## src/rtl/boot_rom_bus_adapter_if.sv

```systemverilog
// Request/response bus between a core fetch/load port and the boot ROM adapter.
// The master drives requests and consumes responses; the slave grants and responds.
interface boot_rom_bus_adapter_if;
    logic        req_i;
    logic [31:0] addr_i;
    logic        we_i;
    logic        gnt_o;
    logic        rvalid_o;
    logic [31:0] rdata_o;
    logic        err_o;
    logic        rready_i;

    modport master (
        output req_i, addr_i, we_i, rready_i,
        input  gnt_o, rvalid_o, rdata_o, err_o
    );

    modport slave (
        input  req_i, addr_i, we_i, rready_i,
        output gnt_o, rvalid_o, rdata_o, err_o
    );
endinterface

```

## src/rtl/boot_rom_bus_adapter.sv

```systemverilog
// Boot ROM bus adapter: decodes byte addresses into ROM word reads, flags illegal
// accesses, and returns responses in grant order through a credit-limited buffer.

module boot_rom_bus_adapter_chk (
    input logic CLK,
    input logic RST,
    input logic push,
    input logic full
);
    // The grant credit limit must make a push into a full buffer impossible.
    assert property (@(posedge CLK) disable iff (RST) !(push && full))
        else $error("boot_rom_bus_adapter: push into full response buffer");
endmodule

module boot_rom_bus_adapter #(
    parameter logic [31:0] BASE_ADDR  = 32'h0008_0000,
    parameter int          ROM_WORDS  = 548,
    parameter int          ROM_AW     = 10,
    parameter int          RESP_DEPTH = 2
) (
    input  logic                  CLK,
    input  logic                  RST,
    boot_rom_bus_adapter_if.slave bus,
    output logic                  rom_csn_o,
    output logic [ROM_AW-1:0]     rom_a_o,
    input  logic [31:0]           rom_q_i,
    output logic [7:0]            err_cnt_o
);
    localparam int          PTR_W     = (RESP_DEPTH > 1) ? $clog2(RESP_DEPTH) : 1;
    localparam int          CNT_W     = $clog2(RESP_DEPTH + 1);
    localparam int          OCC_W     = CNT_W + 1;
    localparam logic [31:0] ROM_BYTES = 32'(ROM_WORDS) << 2;

    logic [31:0]       off_s;
    logic              legal_s;
    logic [OCC_W-1:0]  occ_s;
    logic              gnt_s;
    logic              rom_cs_s;

    logic              pend_vld_r;
    logic              pend_err_r;
    logic [31:0]       pend_data_s;

    logic [31:0]       fifo_data_r [RESP_DEPTH];
    logic              fifo_err_r  [RESP_DEPTH];
    logic [PTR_W-1:0]  wr_ptr_r;
    logic [PTR_W-1:0]  rd_ptr_r;
    logic [CNT_W-1:0]  fifo_cnt_r;
    logic              fifo_empty_s;
    logic              fifo_full_s;
    logic              push_s;
    logic              pop_s;
    logic              fifo_pop_s;

    logic              rvalid_s;
    logic              err_s;
    logic [31:0]       rdata_s;

    logic [ROM_AW-1:0] rom_a_r;
    logic [7:0]        err_cnt_r;

    function automatic logic [PTR_W-1:0] next_ptr(input logic [PTR_W-1:0] ptr);
        if (ptr == PTR_W'(RESP_DEPTH - 1)) begin
            next_ptr = {PTR_W{1'b0}};
        end else begin
            next_ptr = ptr + PTR_W'(1);
        end
    endfunction

    // Address decode, legality check and credit-limited grant.
    always_comb begin
        off_s   = bus.addr_i - BASE_ADDR;
        legal_s = (bus.we_i == 1'b0) && (bus.addr_i[1:0] == 2'b00) && (off_s < ROM_BYTES);
        occ_s   = OCC_W'(fifo_cnt_r) + OCC_W'(pend_vld_r);
        // Same-cycle pops are deliberately not credited back to keep gnt shallow.
        gnt_s    = bus.req_i && !RST && (occ_s < OCC_W'(RESP_DEPTH));
        rom_cs_s = gnt_s && legal_s;
    end

    // Response selection: buffered head first, otherwise bypass the pending stage.
    always_comb begin
        fifo_empty_s = (fifo_cnt_r == {CNT_W{1'b0}});
        fifo_full_s  = (fifo_cnt_r == CNT_W'(RESP_DEPTH));
        pend_data_s  = pend_err_r ? 32'h0000_0000 : rom_q_i;
        if (!fifo_empty_s) begin
            rvalid_s = 1'b1;
            rdata_s  = fifo_data_r[rd_ptr_r];
            err_s    = fifo_err_r[rd_ptr_r];
        end else if (pend_vld_r) begin
            rvalid_s = 1'b1;
            rdata_s  = pend_data_s;
            err_s    = pend_err_r;
        end else begin
            rvalid_s = 1'b0;
            rdata_s  = 32'h0000_0000;
            err_s    = 1'b0;
        end
        pop_s      = rvalid_s && bus.rready_i;
        fifo_pop_s = pop_s && !fifo_empty_s;
        // ROM output is only stable for one cycle, so pending must land now unless bypassed.
        push_s     = pend_vld_r && !(fifo_empty_s && pop_s);
    end

    // Pending stage: one-cycle slot matching the ROM read latency.
    always_ff @(posedge CLK or posedge RST) begin
        if (RST) begin
            pend_vld_r <= 1'b0;
            pend_err_r <= 1'b0;
        end else begin
            pend_vld_r <= gnt_s;
            pend_err_r <= !legal_s;
        end
    end

    // Response FIFO storage, pointers and occupancy.
    always_ff @(posedge CLK or posedge RST) begin
        if (RST) begin
            for (int i = 0; i < RESP_DEPTH; i++) begin
                fifo_data_r[i] <= 32'h0000_0000;
                fifo_err_r[i]  <= 1'b0;
            end
            wr_ptr_r   <= {PTR_W{1'b0}};
            rd_ptr_r   <= {PTR_W{1'b0}};
            fifo_cnt_r <= {CNT_W{1'b0}};
        end else begin
            if (push_s) begin
                fifo_data_r[wr_ptr_r] <= pend_data_s;
                fifo_err_r[wr_ptr_r]  <= pend_err_r;
                wr_ptr_r              <= next_ptr(wr_ptr_r);
            end
            if (fifo_pop_s) begin
                rd_ptr_r <= next_ptr(rd_ptr_r);
            end
            case ({push_s, fifo_pop_s})
                2'b10:   fifo_cnt_r <= fifo_cnt_r + CNT_W'(1);
                2'b01:   fifo_cnt_r <= fifo_cnt_r - CNT_W'(1);
                default: fifo_cnt_r <= fifo_cnt_r;
            endcase
        end
    end

    // Hold the last driven ROM address between accesses.
    always_ff @(posedge CLK or posedge RST) begin
        if (RST) begin
            rom_a_r <= {ROM_AW{1'b0}};
        end else if (rom_cs_s) begin
            rom_a_r <= off_s[ROM_AW+1:2];
        end else begin
            rom_a_r <= rom_a_r;
        end
    end

    // Saturating count of error responses actually delivered.
    always_ff @(posedge CLK or posedge RST) begin
        if (RST) begin
            err_cnt_r <= 8'h00;
        end else if (pop_s && err_s && (err_cnt_r != 8'hFF)) begin
            err_cnt_r <= err_cnt_r + 8'h01;
        end else begin
            err_cnt_r <= err_cnt_r;
        end
    end

    assign bus.gnt_o    = gnt_s;
    assign bus.rvalid_o = rvalid_s;
    assign bus.rdata_o  = rdata_s;
    assign bus.err_o    = err_s;
    assign rom_csn_o    = !rom_cs_s;
    assign rom_a_o      = rom_cs_s ? off_s[ROM_AW+1:2] : rom_a_r;
    assign err_cnt_o    = err_cnt_r;

    boot_rom_bus_adapter_chk u_chk (
        .CLK  (CLK),
        .RST  (RST),
        .push (push_s),
        .full (fifo_full_s)
    );
endmodule

```

## src/flat_wrapper.sv

```systemverilog
// flat-port wrapper written by rule: the top's interface ports become plain ports
module boot_rom_bus_adapter_flat 
#(
    parameter logic [31:0] BASE_ADDR  = 32'h0008_0000,
    parameter int          ROM_WORDS  = 548,
    parameter int          ROM_AW     = 10,
    parameter int          RESP_DEPTH = 2
)
  (CLK, RST, rom_csn_o, rom_a_o, rom_q_i, err_cnt_o, bus_req_i, bus_addr_i, bus_we_i, bus_rready_i, bus_gnt_o, bus_rvalid_o, bus_rdata_o, bus_err_o);
  boot_rom_bus_adapter_if bus_i ();
  input  logic CLK;
  input  logic RST;
  output logic rom_csn_o;
  output logic [ROM_AW-1:0] rom_a_o;
  input  logic [31:0] rom_q_i;
  output logic [7:0] err_cnt_o;
  input wire logic [$bits(bus_i.req_i)-1:0] bus_req_i;
  input wire logic [$bits(bus_i.addr_i)-1:0] bus_addr_i;
  input wire logic [$bits(bus_i.we_i)-1:0] bus_we_i;
  input wire logic [$bits(bus_i.rready_i)-1:0] bus_rready_i;
  output wire logic [$bits(bus_i.gnt_o)-1:0] bus_gnt_o;
  output wire logic [$bits(bus_i.rvalid_o)-1:0] bus_rvalid_o;
  output wire logic [$bits(bus_i.rdata_o)-1:0] bus_rdata_o;
  output wire logic [$bits(bus_i.err_o)-1:0] bus_err_o;
  assign bus_i.req_i = bus_req_i;
  assign bus_i.addr_i = bus_addr_i;
  assign bus_i.we_i = bus_we_i;
  assign bus_i.rready_i = bus_rready_i;
  assign bus_gnt_o = bus_i.gnt_o;
  assign bus_rvalid_o = bus_i.rvalid_o;
  assign bus_rdata_o = bus_i.rdata_o;
  assign bus_err_o = bus_i.err_o;
  boot_rom_bus_adapter #(.BASE_ADDR(BASE_ADDR), .ROM_WORDS(ROM_WORDS), .ROM_AW(ROM_AW), .RESP_DEPTH(RESP_DEPTH)) u_core (.CLK(CLK), .RST(RST), .bus(bus_i), .rom_csn_o(rom_csn_o), .rom_a_o(rom_a_o), .rom_q_i(rom_q_i), .err_cnt_o(err_cnt_o));
endmodule
```

## config.mk

```make
export PLATFORM = asap7
export DESIGN_NAME = boot_rom_bus_adapter_flat
export DESIGN_NICKNAME = d
export VERILOG_FILES = /design/src/rtl/boot_rom_bus_adapter_if.sv /design/src/rtl/boot_rom_bus_adapter.sv /design/src/flat_wrapper.sv
export SDC_FILE = /design/constraint.sdc
export NUM_CORES = 1
export LEC_CHECK = 0
export ABC_AREA = 1
export BUFFER_PORTS_ARGS = -buffer_cell BUFx2_ASAP7_75t_R
export CORE_UTILIZATION = 35
export CORNER = BC
export DETAILED_ROUTE_END_ITERATION = 8
export SYNTH_ARGS = -nofsm -noshare
export SYNTH_HDL_FRONTEND = slang
export SYNTH_SLANG_ARGS = --single-unit
```

## constraint.sdc

```tcl
# times in ps, capacitances in fF
create_clock -name CLK -period 440 [get_ports CLK]
set_input_delay 66 -clock CLK [delete_from_list [all_inputs] [get_ports CLK]]
set_output_delay 66 -clock CLK [all_outputs]
set_load 10 [all_outputs]
```

-- Word level (Yosys, flattened, before mapping)
Cells that the tools add are included.
- reduce and logical (&&, ||, !) cells: 20
- equality and inequality tests: 3
- $add $sub $neg: 7
- multiplexer cells: 23
- order comparisons: 5
- bitwise operators: 3
- operators with widths (cell ; count):
    2-to-1 mux 32 bit ; 7
    bitwise mux 64 bit ; 1
    demux 32 bit (select 1 bit) ; 1
    less-than comparator 32 x 12 -> 1 bit, second input constant ; 1
    subtractor 32 x 20 -> 32 bit, second input constant ; 1
    logical AND 1 bit ; 12
    2-to-1 mux 1 bit ; 10
    2-to-1 mux 10 bit ; 1
    adder 8 x 1 -> 8 bit, second input constant ; 1
    != test 8 bit, second input constant ; 1
    logical NOT 1 bit ; 5
    >= comparator 2 bit, second input constant ; 2
    logical NOT 2 bit ; 2
    NOT 1 -> 2 bit ; 2
    case mux 2 bit (2 select lines) ; 1
    adder 2 x 1 -> 3 bit ; 1
    less-than comparator 3 x 2 -> 1 bit, second input constant ; 1
    adder 1 bit, second input constant ; 2
    adder 2 x 1 -> 2 bit, second input constant ; 1
    bitwise mux 2 bit ; 1
    equality test 2 x 1 -> 1 bit, second input constant ; 1
    equality test 2 bit, second input constant ; 1
    less-than comparator 2 x 1 -> 1 bit, second input constant ; 1
    nonzero test 2 bit ; 1
    3 further kinds ; 3
- bits in registers: 90
- output and inout bits: 54
- bits of input ports: 69

-- Depth between registers and ports, before layout
Gate-level depths: netlist (run 1).
- word-level depth: 8
- gate-level depth with buffers: 10

-- Least setup slack after synthesis (run 1)
OpenSTA, ideal clock, no wires.
- kind: input port to output port
- start point: input port RST
- end point: output port rom_a_o[1]
- arrival time: 397.4 ps
- path slack: -23.4 ps
- path buffers: 2
- stages: 6
- cell sequence: INVx1 > AND4x1 > BUFx2 > BUFx3 > NAND3x1 > NAND2x1
- longest elaborated chain between the ends: 5
- RTL lines (what ; RTL line ; RTL):
    from (decl) ; flat_wrapper.sv:12 ; input logic RST;
    logical NOT 1 bit ; boot_rom_bus_adapter.sv:76 ; gnt_s = bus.req_i && !RST && (occ_s < OCC_W'(RESP_DEPTH));
    logical AND 1 bit (2 in series) ; boot_rom_bus_adapter.sv:76 ;
    named net bus_gnt_o ; flat_wrapper.sv:21 ; output wire logic [$bits(bus_i.gnt_o)-1:0] bus_gnt_o;
    logical AND 1 bit ; boot_rom_bus_adapter.sv:77 ; rom_cs_s = gnt_s && legal_s;
    2-to-1 mux 10 bit ; - ;
    to (decl) ; flat_wrapper.sv:14 ; output logic [ROM_AW-1:0] rom_a_o;
The timed path passes the listed nets, and every way through them passes these cells.

-- Worst setup path in the final report (run 1)
- start point: register u_core.pend_vld_r
- end point: output port rom_a_o[2]
- longest elaborated chain between the ends: 5
- RTL lines (what ; RTL line ; RTL):
    from (decl) ; boot_rom_bus_adapter.sv:40 ; logic pend_vld_r;
    from (signal assigned) ; boot_rom_bus_adapter.sv:110 ; pend_vld_r <= gnt_s;
    adder 2 x 1 -> 3 bit ; boot_rom_bus_adapter.sv:74 ; occ_s = OCC_W'(fifo_cnt_r) + OCC_W'(pend_vld_r);
    less-than comparator 3 x 2 -> 1 bit ; boot_rom_bus_adapter.sv:76 ;
    logical AND 1 bit ; boot_rom_bus_adapter.sv:76 ;
    logical AND 1 bit ; boot_rom_bus_adapter.sv:77 ;
    2-to-1 mux 10 bit ; - ;
Every way passes these cells.

==> qor.yml, run 1 <==
logic_synthesis:
  postSynth.asyncResetShare_pct: 100
  avgSynthCellArea_um2: 0.141
  synth_flop_cell: "DFFASRHQNx1"
  ys_ff_latch: 90
  netlist_area_um2: 76.2
  synthCells: 541
  ys_types: 29
  seq_area_frac_synth_pct: 44.8
  yosys_warnings: 1
sta:
  final-setup-viol-count: 0
  fin_tns_setup_ps: 0
  min_period_ps: 388
  worstMarginPinSlew_ps: 182
  fmax_mhz: 2580
  period_share_pct: 88.2
  slew_violations: 0
  hold_viol: 0
  rsz0062_at_grt: "no"
  timing.final.ws_setup_ps: 51.9
  finClkSkew_ps: 2.55
  slew_headroom_pct: 43.2
routing:
  viasPerCell: 6.52
  vias: 5489
  drc_errors: 0
  drt_first_pass_iters: 3
  drtIter0Drc: 124
  routed_wl_mm: 1.66
  routedWlPerCell_um: 1.97
  ant_nets: 0
run_status:
  outcome: "finished, final reports clean"
cells_and_area:
  fill_cells: 1110
  layout-drive-gt1-share_pct: 27.2
  nets: 799
  stdcell_area_um2: 91.3
  areaGrowthSynthToFinish_pct: 19.8
  n_antenna_cell: 0
global_route:
  grt_max_degree: 91
  track_usage_pct: 7.25
  grt_first_pass_wirelength_mm: 2.66
  grt_remaining_overflow: 0
  grt_pass1_vias: 5453
setup_path:
  critPathCaptureType: "output port"
  crit_type: "flip-flop to output port"
  worstPathMaxFanout: 14
  critPathLaunchType: "flip-flop"
  cp.arrival_ps: 322
  r2r_start: "u_core.fifo_cnt_r[0]"
  required_ps: 374
  cp-startpoint: "u_core.pend_vld_r"
run:
  cap_violations: 0
place:
  dp_hpwl_mm: 1.07
  placed_cell_area_um2: 89.3
  pre_cts_slack_ps: 109
  portBuffers: 122
  gp_congestion: 0.534
cts:
  cts_tree: "done"
  cts_setup_buffers: 0
  cts_buffers: 9
  clock_latency_ps: 48
  cts_sinks: 90
  clk_path_buf_depth: 2
  clkSlewWorstSetupHoldPaths_ps: 20
  post_cts_resized: 0
  hold_buffers: 0
  htreeDepth: 3
  cts-root-buf: "BUFx4"
pwr:
  vdd_drop_max_uv: 3650
  p_leak_nw: 45.1
  finalPower_mw: 1.18
  cellPowerDensity_nw_per_um2: 13000
floorplan:
  die_x_um: 16.8
  die_area_um2: 281
  die_h_um: 16.8
  start_util_pct: 35.6
  rows: 54
  io_pins: 123
  coreArea_um2: 214
worst_hold_path:
  hp-class: "input port to flip-flop"
  hold_start: "bus_addr_i[2]"
placed cells by master (no fill, tap or decap), types with 2 or more instances in the layout:
| master | n |
|---|---|
| AND2x2 | 35 |
| BUFx3 | 2 |
| NAND2x1 | 93 |
| BUFx8 | 2 |
| AO32x1 | 32 |
| BUFx6f | 2 |
| INVx5 | 2 |
| AOI21x1 | 5 |
| NOR2x1 | 89 |
| NOR2x2 | 4 |
| NAND3x1 | 13 |
| TIEHIx1 | 90 |
| AO21x1 | 67 |
| BUFx2 | 122 |
| NOR3x1 | 5 |
| OAI21x1 | 17 |
| INVx2 | 4 |
| XOR2x2 | 7 |
| BUFx4 | 9 |
| INVx1 | 29 |
| OR2x2 | 3 |
| NAND2x2 | 2 |
| DFFASRHQNx1 | 90 |
| BUFx12 | 2 |
registers in the layout, summed over array words and instances (netlist names):
register	flops
u_core.pend_vld_r	1
u_core.fifo_data_r	64
u_core.err_cnt_o	8
u_core.rd_ptr_r	1
u_core.pend_err_r	1
u_core.fifo_err_r	2
u_core.fifo_cnt_r	2
u_core.wr_ptr_r	1
u_core.rom_a_r	10
cell usage after synthesis, drive strengths merged, types with 5 or more instances:
cell	n	area share, %
XOR2	8	1.7
AND2	36	4.2
AO32	32	4.9
AOI21	5	0.77
NAND2	95	11
AO21	68	7.8
NOR3	5	1.1
BUF	37	4.3
INV	33	2.0
NAND3	13	2.7
NOR2	93	11
OAI21	17	2.6
DFFASRHQN	90	45
per-stage QoR:
step	util (%)	hold WS [ps]	cells
detailed placement	41.7	38.4	827
floorplan	-	36.9	630
global placement	41.7	37.9	827
finish	42.6	31.9	842
CTS	42.6	30.3	842
global route	42.6	30.0	842
critical path: stages, from the launching register on:
cell and delay [ps]:
DFFASRHQNx1 69, NOR2x1 14, INVx1 12, AND4x1 71, INVx2 45, OAI21x1 20, NAND2x1 10, BUFx2 28
power by group:
part	internal [mW]	leakage, nW	switching [mW]
registers	0.218	9.22	0.0241
clock network	0.104	1.61	0.107
logic	0.220	34.3	0.511
per-layer routing:
metal,wire (um),vias to the layer above,GRT usage [%]
M1,-,2051,-
M2,630,3050,15.7
M3,811,315,14.4
M4,167,73,3.57
M5,53,0,1.90
M6,0,0,0
M7,0,-,0
layout make-up:
type | count | area, um2 | area share [%]
Tie cell | 90 | 3.94 | 4.31
Timing Repair Buffer | 126 | 9.36 | 10.3
Sequential cell | 90 | 34.1 | 37.4
Clock buffer | 13 | 1.74 | 1.90
Inverter | 33 | 1.50 | 1.65
Multi-Input combinational cell | 380 | 37.3 | 40.8
Tap cell | 108 | 3.15 | 3.45
Clock inverter | 2 | 0.204 | 0.224
final timing paths:
| kind | slack [ps] | cells past startpoint | to |
|---|---|---|---|
| worst max register to register | 120 | 8 | u_core.err_cnt_o[3] |
| min in group asynchronous | 41 | 3 | u_core.wr_ptr_r |
| worst min register to register | 38 | 1 | u_core.err_cnt_o[4] |
| worst max-delay path | 52 | 7 | rom_a_o[2] |
| worst min-delay path | 32 | 3 | u_core.rom_a_r[0] |
| max in group asynchronous | 342 | 3 | u_core.fifo_data_r[49] |
kinds of logic after synthesis:
| kind of cell | Yosys count | synth area share [%] |
|---|---|---|
| buffers and inverters | 70 | 6.26 |
| other | 1 | 0.0574 |
| xor gates and xnor gates | 9 | 1.91 |
| and+or+nand+nor | 248 | 30.8 |
| AOI/OAI and AO/OA | 123 | 16.2 |
| DFF | 90 | 44.8 |
Note: power is estimated with default switching activity, not from simulation.
==> run 2, diff against run 1 <==
--- a/config.mk
+++ b/config.mk
@@ -10,6 +10,7 @@
 export CORE_UTILIZATION = 35
 export CORNER = BC
 export DETAILED_ROUTE_END_ITERATION = 8
+export REMOVE_ABC_BUFFERS = 1
 export SYNTH_ARGS = -nofsm -noshare
 export SYNTH_HDL_FRONTEND = slang
 export SYNTH_SLANG_ARGS = --single-unit
==> run 2 against run 1 <==
Sequential share of layout area about the same. Via count fell by 0.20%. First-iteration DRC count rose by 18%. Critical path depth stayed put. Global-route usage is 0.10 points higher. Critical path type unchanged. Largest cell class unchanged.
==> qor.yml, run 2 (synthesis gave the netlist of run 1 again) <==
run_status:
  outcome: "finished, final reports clean"  # unchanged
setup_path:
  required_ps: 374  # about the same
  cpMaxStageDelayCell: "AND4x1"  # unchanged
  r2r_setup_slack_ps: 119  # was 120 ps
  r2r_start: "u_core.fifo_cnt_r[0]"  # unchanged
  r2r_cells: 8  # unchanged
  crit_type: "flip-flop to output port"  # unchanged
  cp.arrival_ps: 320  # was 322 ps
  cp_cell_sequence: "NOR2x1 -> INVx1 -> AND4x1 -> INVx2 -> OAI21x1 -> NAND2x1 -> BUFx2"  # unchanged
  worstPathMaxFanout: 14  # unchanged
  worstSetupEndpoint: "rom_a_o[2]"  # unchanged
  critPathLaunchType: "flip-flop"  # unchanged
  critPathCaptureType: "output port"  # unchanged
  cpPeakStageDelay_ps: 70  # was 71 ps
  reg2reg_to: "u_core.err_cnt_o[3]"  # unchanged
  cp-startpoint: "u_core.pend_vld_r"  # unchanged
cts:
  cts_buffers: 9  # unchanged
  cts_sinks: 90  # unchanged
  cts_tree: "done"  # unchanged
  cts_setup_buffers: 0  # unchanged
  cts-root-buf: "BUFx4"  # unchanged
  clkSlewWorstSetupHoldPaths_ps: 19  # was 20 ps
  hold_buffers: 0  # unchanged
  htreeDepth: 3  # unchanged
  clk_path_buf_depth: 2  # unchanged
  post_cts_resized: 0  # unchanged
  clock_latency_ps: 48  # about the same
place:
  dp_cells: 827  # unchanged
  gp_congestion: 0.534  # about the same
  dp_hpwl_mm: 1.09  # was 1.07 mm
  pre_cts_slack_ps: 82.9  # was 109 ps
  portBuffers: 122  # unchanged
  placed_cell_area_um2: 89.3  # unchanged
floorplan:
  die_h_um: 16.8  # unchanged
  start_util_pct: 35.6  # unchanged
  rows: 54  # unchanged
  die_x_um: 16.8  # unchanged
  io_pins: 123  # unchanged
  coreArea_um2: 214  # unchanged
  die_area_um2: 281  # unchanged
sta:
  final-setup-viol-count: 0  # unchanged
  hold_viol: 0  # unchanged
  period_share_pct: 87.7  # was 88.2%
  min_period_ps: 386  # was 388 ps
  timing.final.ws_setup_ps: 54.2  # was 51.9 ps
  worstMarginPinSlew_ps: 187  # was 182 ps
  finClkSkew_ps: 2.77  # was 2.55 ps
  slew_headroom_pct: 41.7  # was 43.2%
  slew_violations: 0  # unchanged
  rsz0062_at_grt: "no"  # unchanged
  fmax_mhz: 2590  # was 2580 MHz
cells_and_area:
  stdcell_area_um2: 91.2  # was 91.3 um2
  fill_cells: 1073  # was 1,110
  nets: 799  # unchanged
  layout.cells.most_common_list: "123 x BUFx2, 93 x NAND2x1, 90 x DFFASRHQNx1, 90 x TIEHIx1, 89 x NOR2x1"  # was 122 x BUFx2, 93 x NAND2x1, 90 x DFFASRHQNx1, 90 x TIEHIx1, 89 x NOR2x1
  n_antenna_cell: 0  # unchanged
  largest_reg_flops: 64  # unchanged
  areaGrowthSynthToFinish_pct: 19.7  # was 19.8%
  register_area_um2: 34.1  # unchanged
  fin_util_pct: 42.6  # about the same
  multi_input_area_um2: 37.3  # unchanged
  final_common_cell: "BUFx2"  # unchanged
  largest_register: "u_core.fifo_data_r"  # unchanged
  layout-drive-gt1-share_pct: 27.3  # was 27.2%
  stdcell_count: 843  # was 842
routing:
  routed_wl_mm: 1.67  # was 1.66 mm
  drc_errors: 0  # unchanged
  drtIter0Drc: 146  # was 124
  drt_first_pass_iters: 3  # unchanged
  routedWlPerCell_um: 1.98  # was 1.97 um
  viasPerCell: 6.50  # was 6.52
  ant_nets: 0  # unchanged
  vias: 5478  # was 5,489
global_route:
  grt_max_degree: 72  # was 91
  track_usage_pct: 7.36  # was 7.25%
  grt_remaining_overflow: 0  # unchanged
  grt_first_pass_wirelength_mm: 2.68  # was 2.66 mm
  grt_pass1_vias: 5401  # was 5,453
worst_hold_path:
  hp-class: "input port to asynchronous set/reset pin"  # was input port to flip-flop
pwr:
  p_leak_nw: 45.0  # was 45.1 nW
  cellPowerDensity_nw_per_um2: 12900  # was 13,000 nW/um2
  vdd_drop_max_uv: 3320  # was 3650 uV
  finalPower_mw: 1.17  # was 1.18 mW
run:
  cap_violations: 0  # unchanged
## run 2: cell types whose count changed in the layout (fill, tap and decap cells not counted), sizes merged
cell,previous run,this run
INV,35,36
## run 2: critical path: cells and delay by family (launching register included)
kind                   cells  cell delay, ps
and+or+nand+nor            3              94
buffers and inverters      3              84
DFF                        1              68
AOI/OAI and AO/OA          1              20
## run 2: through the flow
stage,TNS (ps),hold WS [ps]
floorplan,-1356,37.0
global placement,0,37.8
detailed placement,0,38.5
CTS,0,27.5
global route,0,25.9
finish,0,28.0
## run 2: final cells by class
type                            instances  share of cell area, %
Clock buffer                           13                   1.79
Tap cell                              108                   3.45
Inverter                               33                   1.65
Multi-Input combinational cell        380                   40.9
Sequential cell                        90                   37.4
Tie cell                               90                   4.32
Timing Repair Buffer                  126                   10.3
Clock inverter                          3                  0.256
## run 2: worst min-delay path by stage
stage,from,to,slack (ps),cells after the start
after detailed placement,u_core.err_cnt_o[2],u_core.err_cnt_o[2],38,1
after CTS,RST,u_core.rom_a_r[6],27,2
after global routing,RST,u_core.rom_a_r[5],26,2
final,RST,u_core.rom_a_r[5],28,2
after floorplan,u_core.err_cnt_o[4],u_core.err_cnt_o[4],37,1
after global placement,u_core.err_cnt_o[2],u_core.err_cnt_o[2],38,1
## run 2: layer usage
metal,global-route usage [%],part of all wire [%],vias to the layer above,wire (um)
M1,-,-,2052,-
M7,0,0,-,0
M6,0,0,0,0
M5,1.96,3.1,0,51
M3,14.1,48,319,795
M4,3.07,10,61,167
M2,17.0,39,3046,658
## run 2: power breakdown
part | leakage (nW) | switching, mW | internal, mW | total [mW]
Clock | 1.50 | 0.106 | 0.0963 | 0.202
Sequential | 9.22 | 0.0244 | 0.218 | 0.243
Combinational | 34.3 | 0.510 | 0.218 | 0.728
Total | 45.0 | 0.640 | 0.533 | 1.17
==> run 3, diff against run 2 <==
--- a/config.mk
+++ b/config.mk
@@ -10,6 +10,7 @@
 export CORE_UTILIZATION = 35
 export CORNER = BC
 export DETAILED_ROUTE_END_ITERATION = 8
+export GPL_ROUTABILITY_DRIVEN = 0
 export REMOVE_ABC_BUFFERS = 1
 export SYNTH_ARGS = -nofsm -noshare
 export SYNTH_HDL_FRONTEND = slang
==> constraint.sdc (replaced) <==
# times in ps, capacitances in fF
create_clock -name CLK -period 330 [get_ports CLK]
set_input_delay 49.5 -clock CLK [delete_from_list [all_inputs] [get_ports CLK]]
set_output_delay 49.5 -clock CLK [all_outputs]
set_load 10 [all_outputs]
==> run 3 against run 2 <==
Total power rose by 35%. Non-clock buffer count rose by 6. Sequential power rose by 33%. Critical path type unchanged. Critical endpoint is now rom_a_o[5].
==> qor.yml, run 3 (synthesis gave the netlist of run 1 again) <==
sta:
  period_share_pct: 94.5
  slew_headroom_pct: 25.9  # was 41.7%
  whs_ps: 15.5  # was 28.0 ps
  min_period_ps: 312
  fmax_mhz: 3210
  fin_tns_setup_ps: 0  # unchanged
  hold_viol: 0  # unchanged
  final-setup-viol-count: 0  # unchanged
  finClkSkew_ps: 3.08  # was 2.77 ps
  worstMarginPinSlew_ps: 237  # was 187 ps
  rsz0062_at_grt: "no"  # unchanged
  timing.final.ws_setup_ps: 18.3  # was 54.2 ps
  slew_violations: 0  # unchanged
setup_path:
  r2r_start: "u_core.fifo_cnt_r[0]"  # unchanged
  crit_type: "flip-flop to output port"  # unchanged
  required_ps: 281  # was 374 ps
  r2r_setup_slack_ps: 65  # was 119 ps
  reg2reg_to: "u_core.err_cnt_o[3]"  # unchanged
  critPathLaunchType: "flip-flop"  # unchanged
  critPathCaptureType: "output port"  # unchanged
  cp.arrival_ps: 262  # was 320 ps
  r2r_cells: 8  # unchanged
  worstPathMaxFanout: 12  # was 14
cells_and_area:
  fill_cells: 1101  # was 1,073
  layout-drive-gt1-share_pct: 27.8  # was 27.3%
  multi_input_area_um2: 37.3  # unchanged
  layout.cells.most_common_list: "122 x BUFx2, 93 x NAND2x1, 90 x DFFASRHQNx1, 90 x TIEHIx1, 89 x NOR2x1"  # was 123 x BUFx2, 93 x NAND2x1, 90 x DFFASRHQNx1, 90 x TIEHIx1, 89 x NOR2x1
  areaGrowthSynthToFinish_pct: 20.7  # was 19.7%
  register_area_um2: 34.1  # unchanged
  nets: 805  # was 799
  largest_reg_flops: 64  # unchanged
  stdcell_area_um2: 92.0  # was 91.2 um2
  largest_register: "u_core.fifo_data_r"  # unchanged
  n_antenna_cell: 0  # unchanged
  final_common_cell: "BUFx2"  # unchanged
routing:
  routed_wl_mm: 1.64  # was 1.67 mm
  drc_errors: 0  # unchanged
  viasPerCell: 6.45  # was 6.50
  drt_first_pass_iters: 3  # unchanged
  vias: 5468  # was 5,478
  routedWlPerCell_um: 1.94  # was 1.98 um
  drtIter0Drc: 117  # was 146
  ant_nets: 0  # unchanged
run_status:
  outcome: "finished, final reports clean"  # unchanged
cts:
  clkSlewWorstSetupHoldPaths_ps: 20  # was 19 ps
  hold_buffers: 0  # unchanged
  htreeDepth: 3  # unchanged
  cts-root-buf: "BUFx4"  # unchanged
  clock_latency_ps: 48  # about the same
  clk_path_buf_depth: 2  # unchanged
  cts_setup_buffers: 0  # unchanged
  cts_sinks: 90  # unchanged
  post_cts_resized: 0  # unchanged
  cts_tree: "done"  # unchanged
  cts_buffers: 9  # unchanged
floorplan:
  die_h_um: 16.8  # unchanged
  rows: 54  # unchanged
  die_x_um: 16.8  # unchanged
  coreArea_um2: 214  # unchanged
  io_pins: 123  # unchanged
  die_area_um2: 281  # unchanged
  start_util_pct: 35.6  # unchanged
global_route:
  grt_remaining_overflow: 0  # unchanged
  grt_first_pass_wirelength_mm: 2.66  # was 2.68 mm
  grt_pass1_vias: 5494  # was 5,401
  track_usage_pct: 7.22  # was 7.36%
  grt_max_degree: 91  # was 72
run:
  cap_violations: 0  # unchanged
worst_hold_path:
  hold_start: "bus_req_i"
  hp-class: "input port to flip-flop"  # was input port to asynchronous set/reset pin
  min_to: "u_core.pend_vld_r"
  hold-path-cell-count: 2
place:
  portBuffers: 122  # unchanged
  dp_hpwl_mm: 1.08  # was 1.09 mm
  placed_cell_area_um2: 89.9  # was 89.3 um2
  pre_cts_slack_ps: 49.7  # was 82.9 ps
pwr:
  vdd_drop_max_uv: 5250  # was 3320 uV
  p_leak_nw: 45.8  # was 45.0 nW
  cellPowerDensity_nw_per_um2: 17200  # was 12,900 nW/um2
  finalPower_mw: 1.58  # was 1.17 mW
-- run 3: cell types whose count changed in the layout (fill, tap and decap cells not counted), sizes merged --
cell	change
INV	-3
BUF	+8
-- run 3: worst max-delay path by stage --
stage	startpoint	end	slack, ps	depth (start not counted)
detailed placement	bus_addr_i[19]	rom_a_o[1]	50	10
finish	u_core.pend_vld_r	rom_a_o[5]	18	7
global placement	bus_addr_i[19]	rom_a_o[0]	52	10
global route	u_core.pend_vld_r	rom_a_o[5]	8	7
floorplan	RST	rom_a_o[0]	-170	5
CTS	u_core.pend_vld_r	rom_a_o[5]	19	7
-- run 3: worst max-delay path, cell delays in order, from the launching register on --
cell and delay (ps):
DFFASRHQNx1 69, NOR2x1 13, INVx1 12, AND4x1 29
BUFx3 29, NAND3x1 11, NAND2x1 14, BUFx2 28
-- run 3: layout make-up --
| class | instances | share of cell area (%) |
|---|---|---|
| multi-input cells | 380 | 40.5 |
| flip-flops and latches | 90 | 37.1 |
| repair buffers | 132 | 10.8 |
| tie cells | 90 | 4.28 |
| well taps | 108 | 3.42 |
| clock buffers | 15 | 2.27 |
| inverters | 33 | 1.63 |
-- run 3: layer usage --
layer	GRT usage (%)	wire length, um	vias up	share of wire (%)
M4	2.67	149	59	9.1
M6	0	0	0	0
M5	2.10	50	0	3.0
M3	14.3	796	315	48
M2	16.4	647	3030	39
M7	0	0	-	0
M1	-	-	2064	-
-- run 3: per-stage QoR --
stage | instances | utilization [%]
final | 848 | 43.0
after global routing | 848 | 43.0
after CTS | 848 | 43.0
after detailed placement | 833 | 42.0
after global placement | 833 | 42.0
after floorplan | 593 | -
-- run 3: power breakdown --
part | leakage [nW] | switching (mW) | internal, mW | total, mW
Sequential | 9.22 | 0.0328 | 0.291 | 0.324
Clock | 1.75 | 0.133 | 0.160 | 0.293
Combinational | 34.8 | 0.682 | 0.285 | 0.967
Total | 45.8 | 0.848 | 0.736 | 1.58
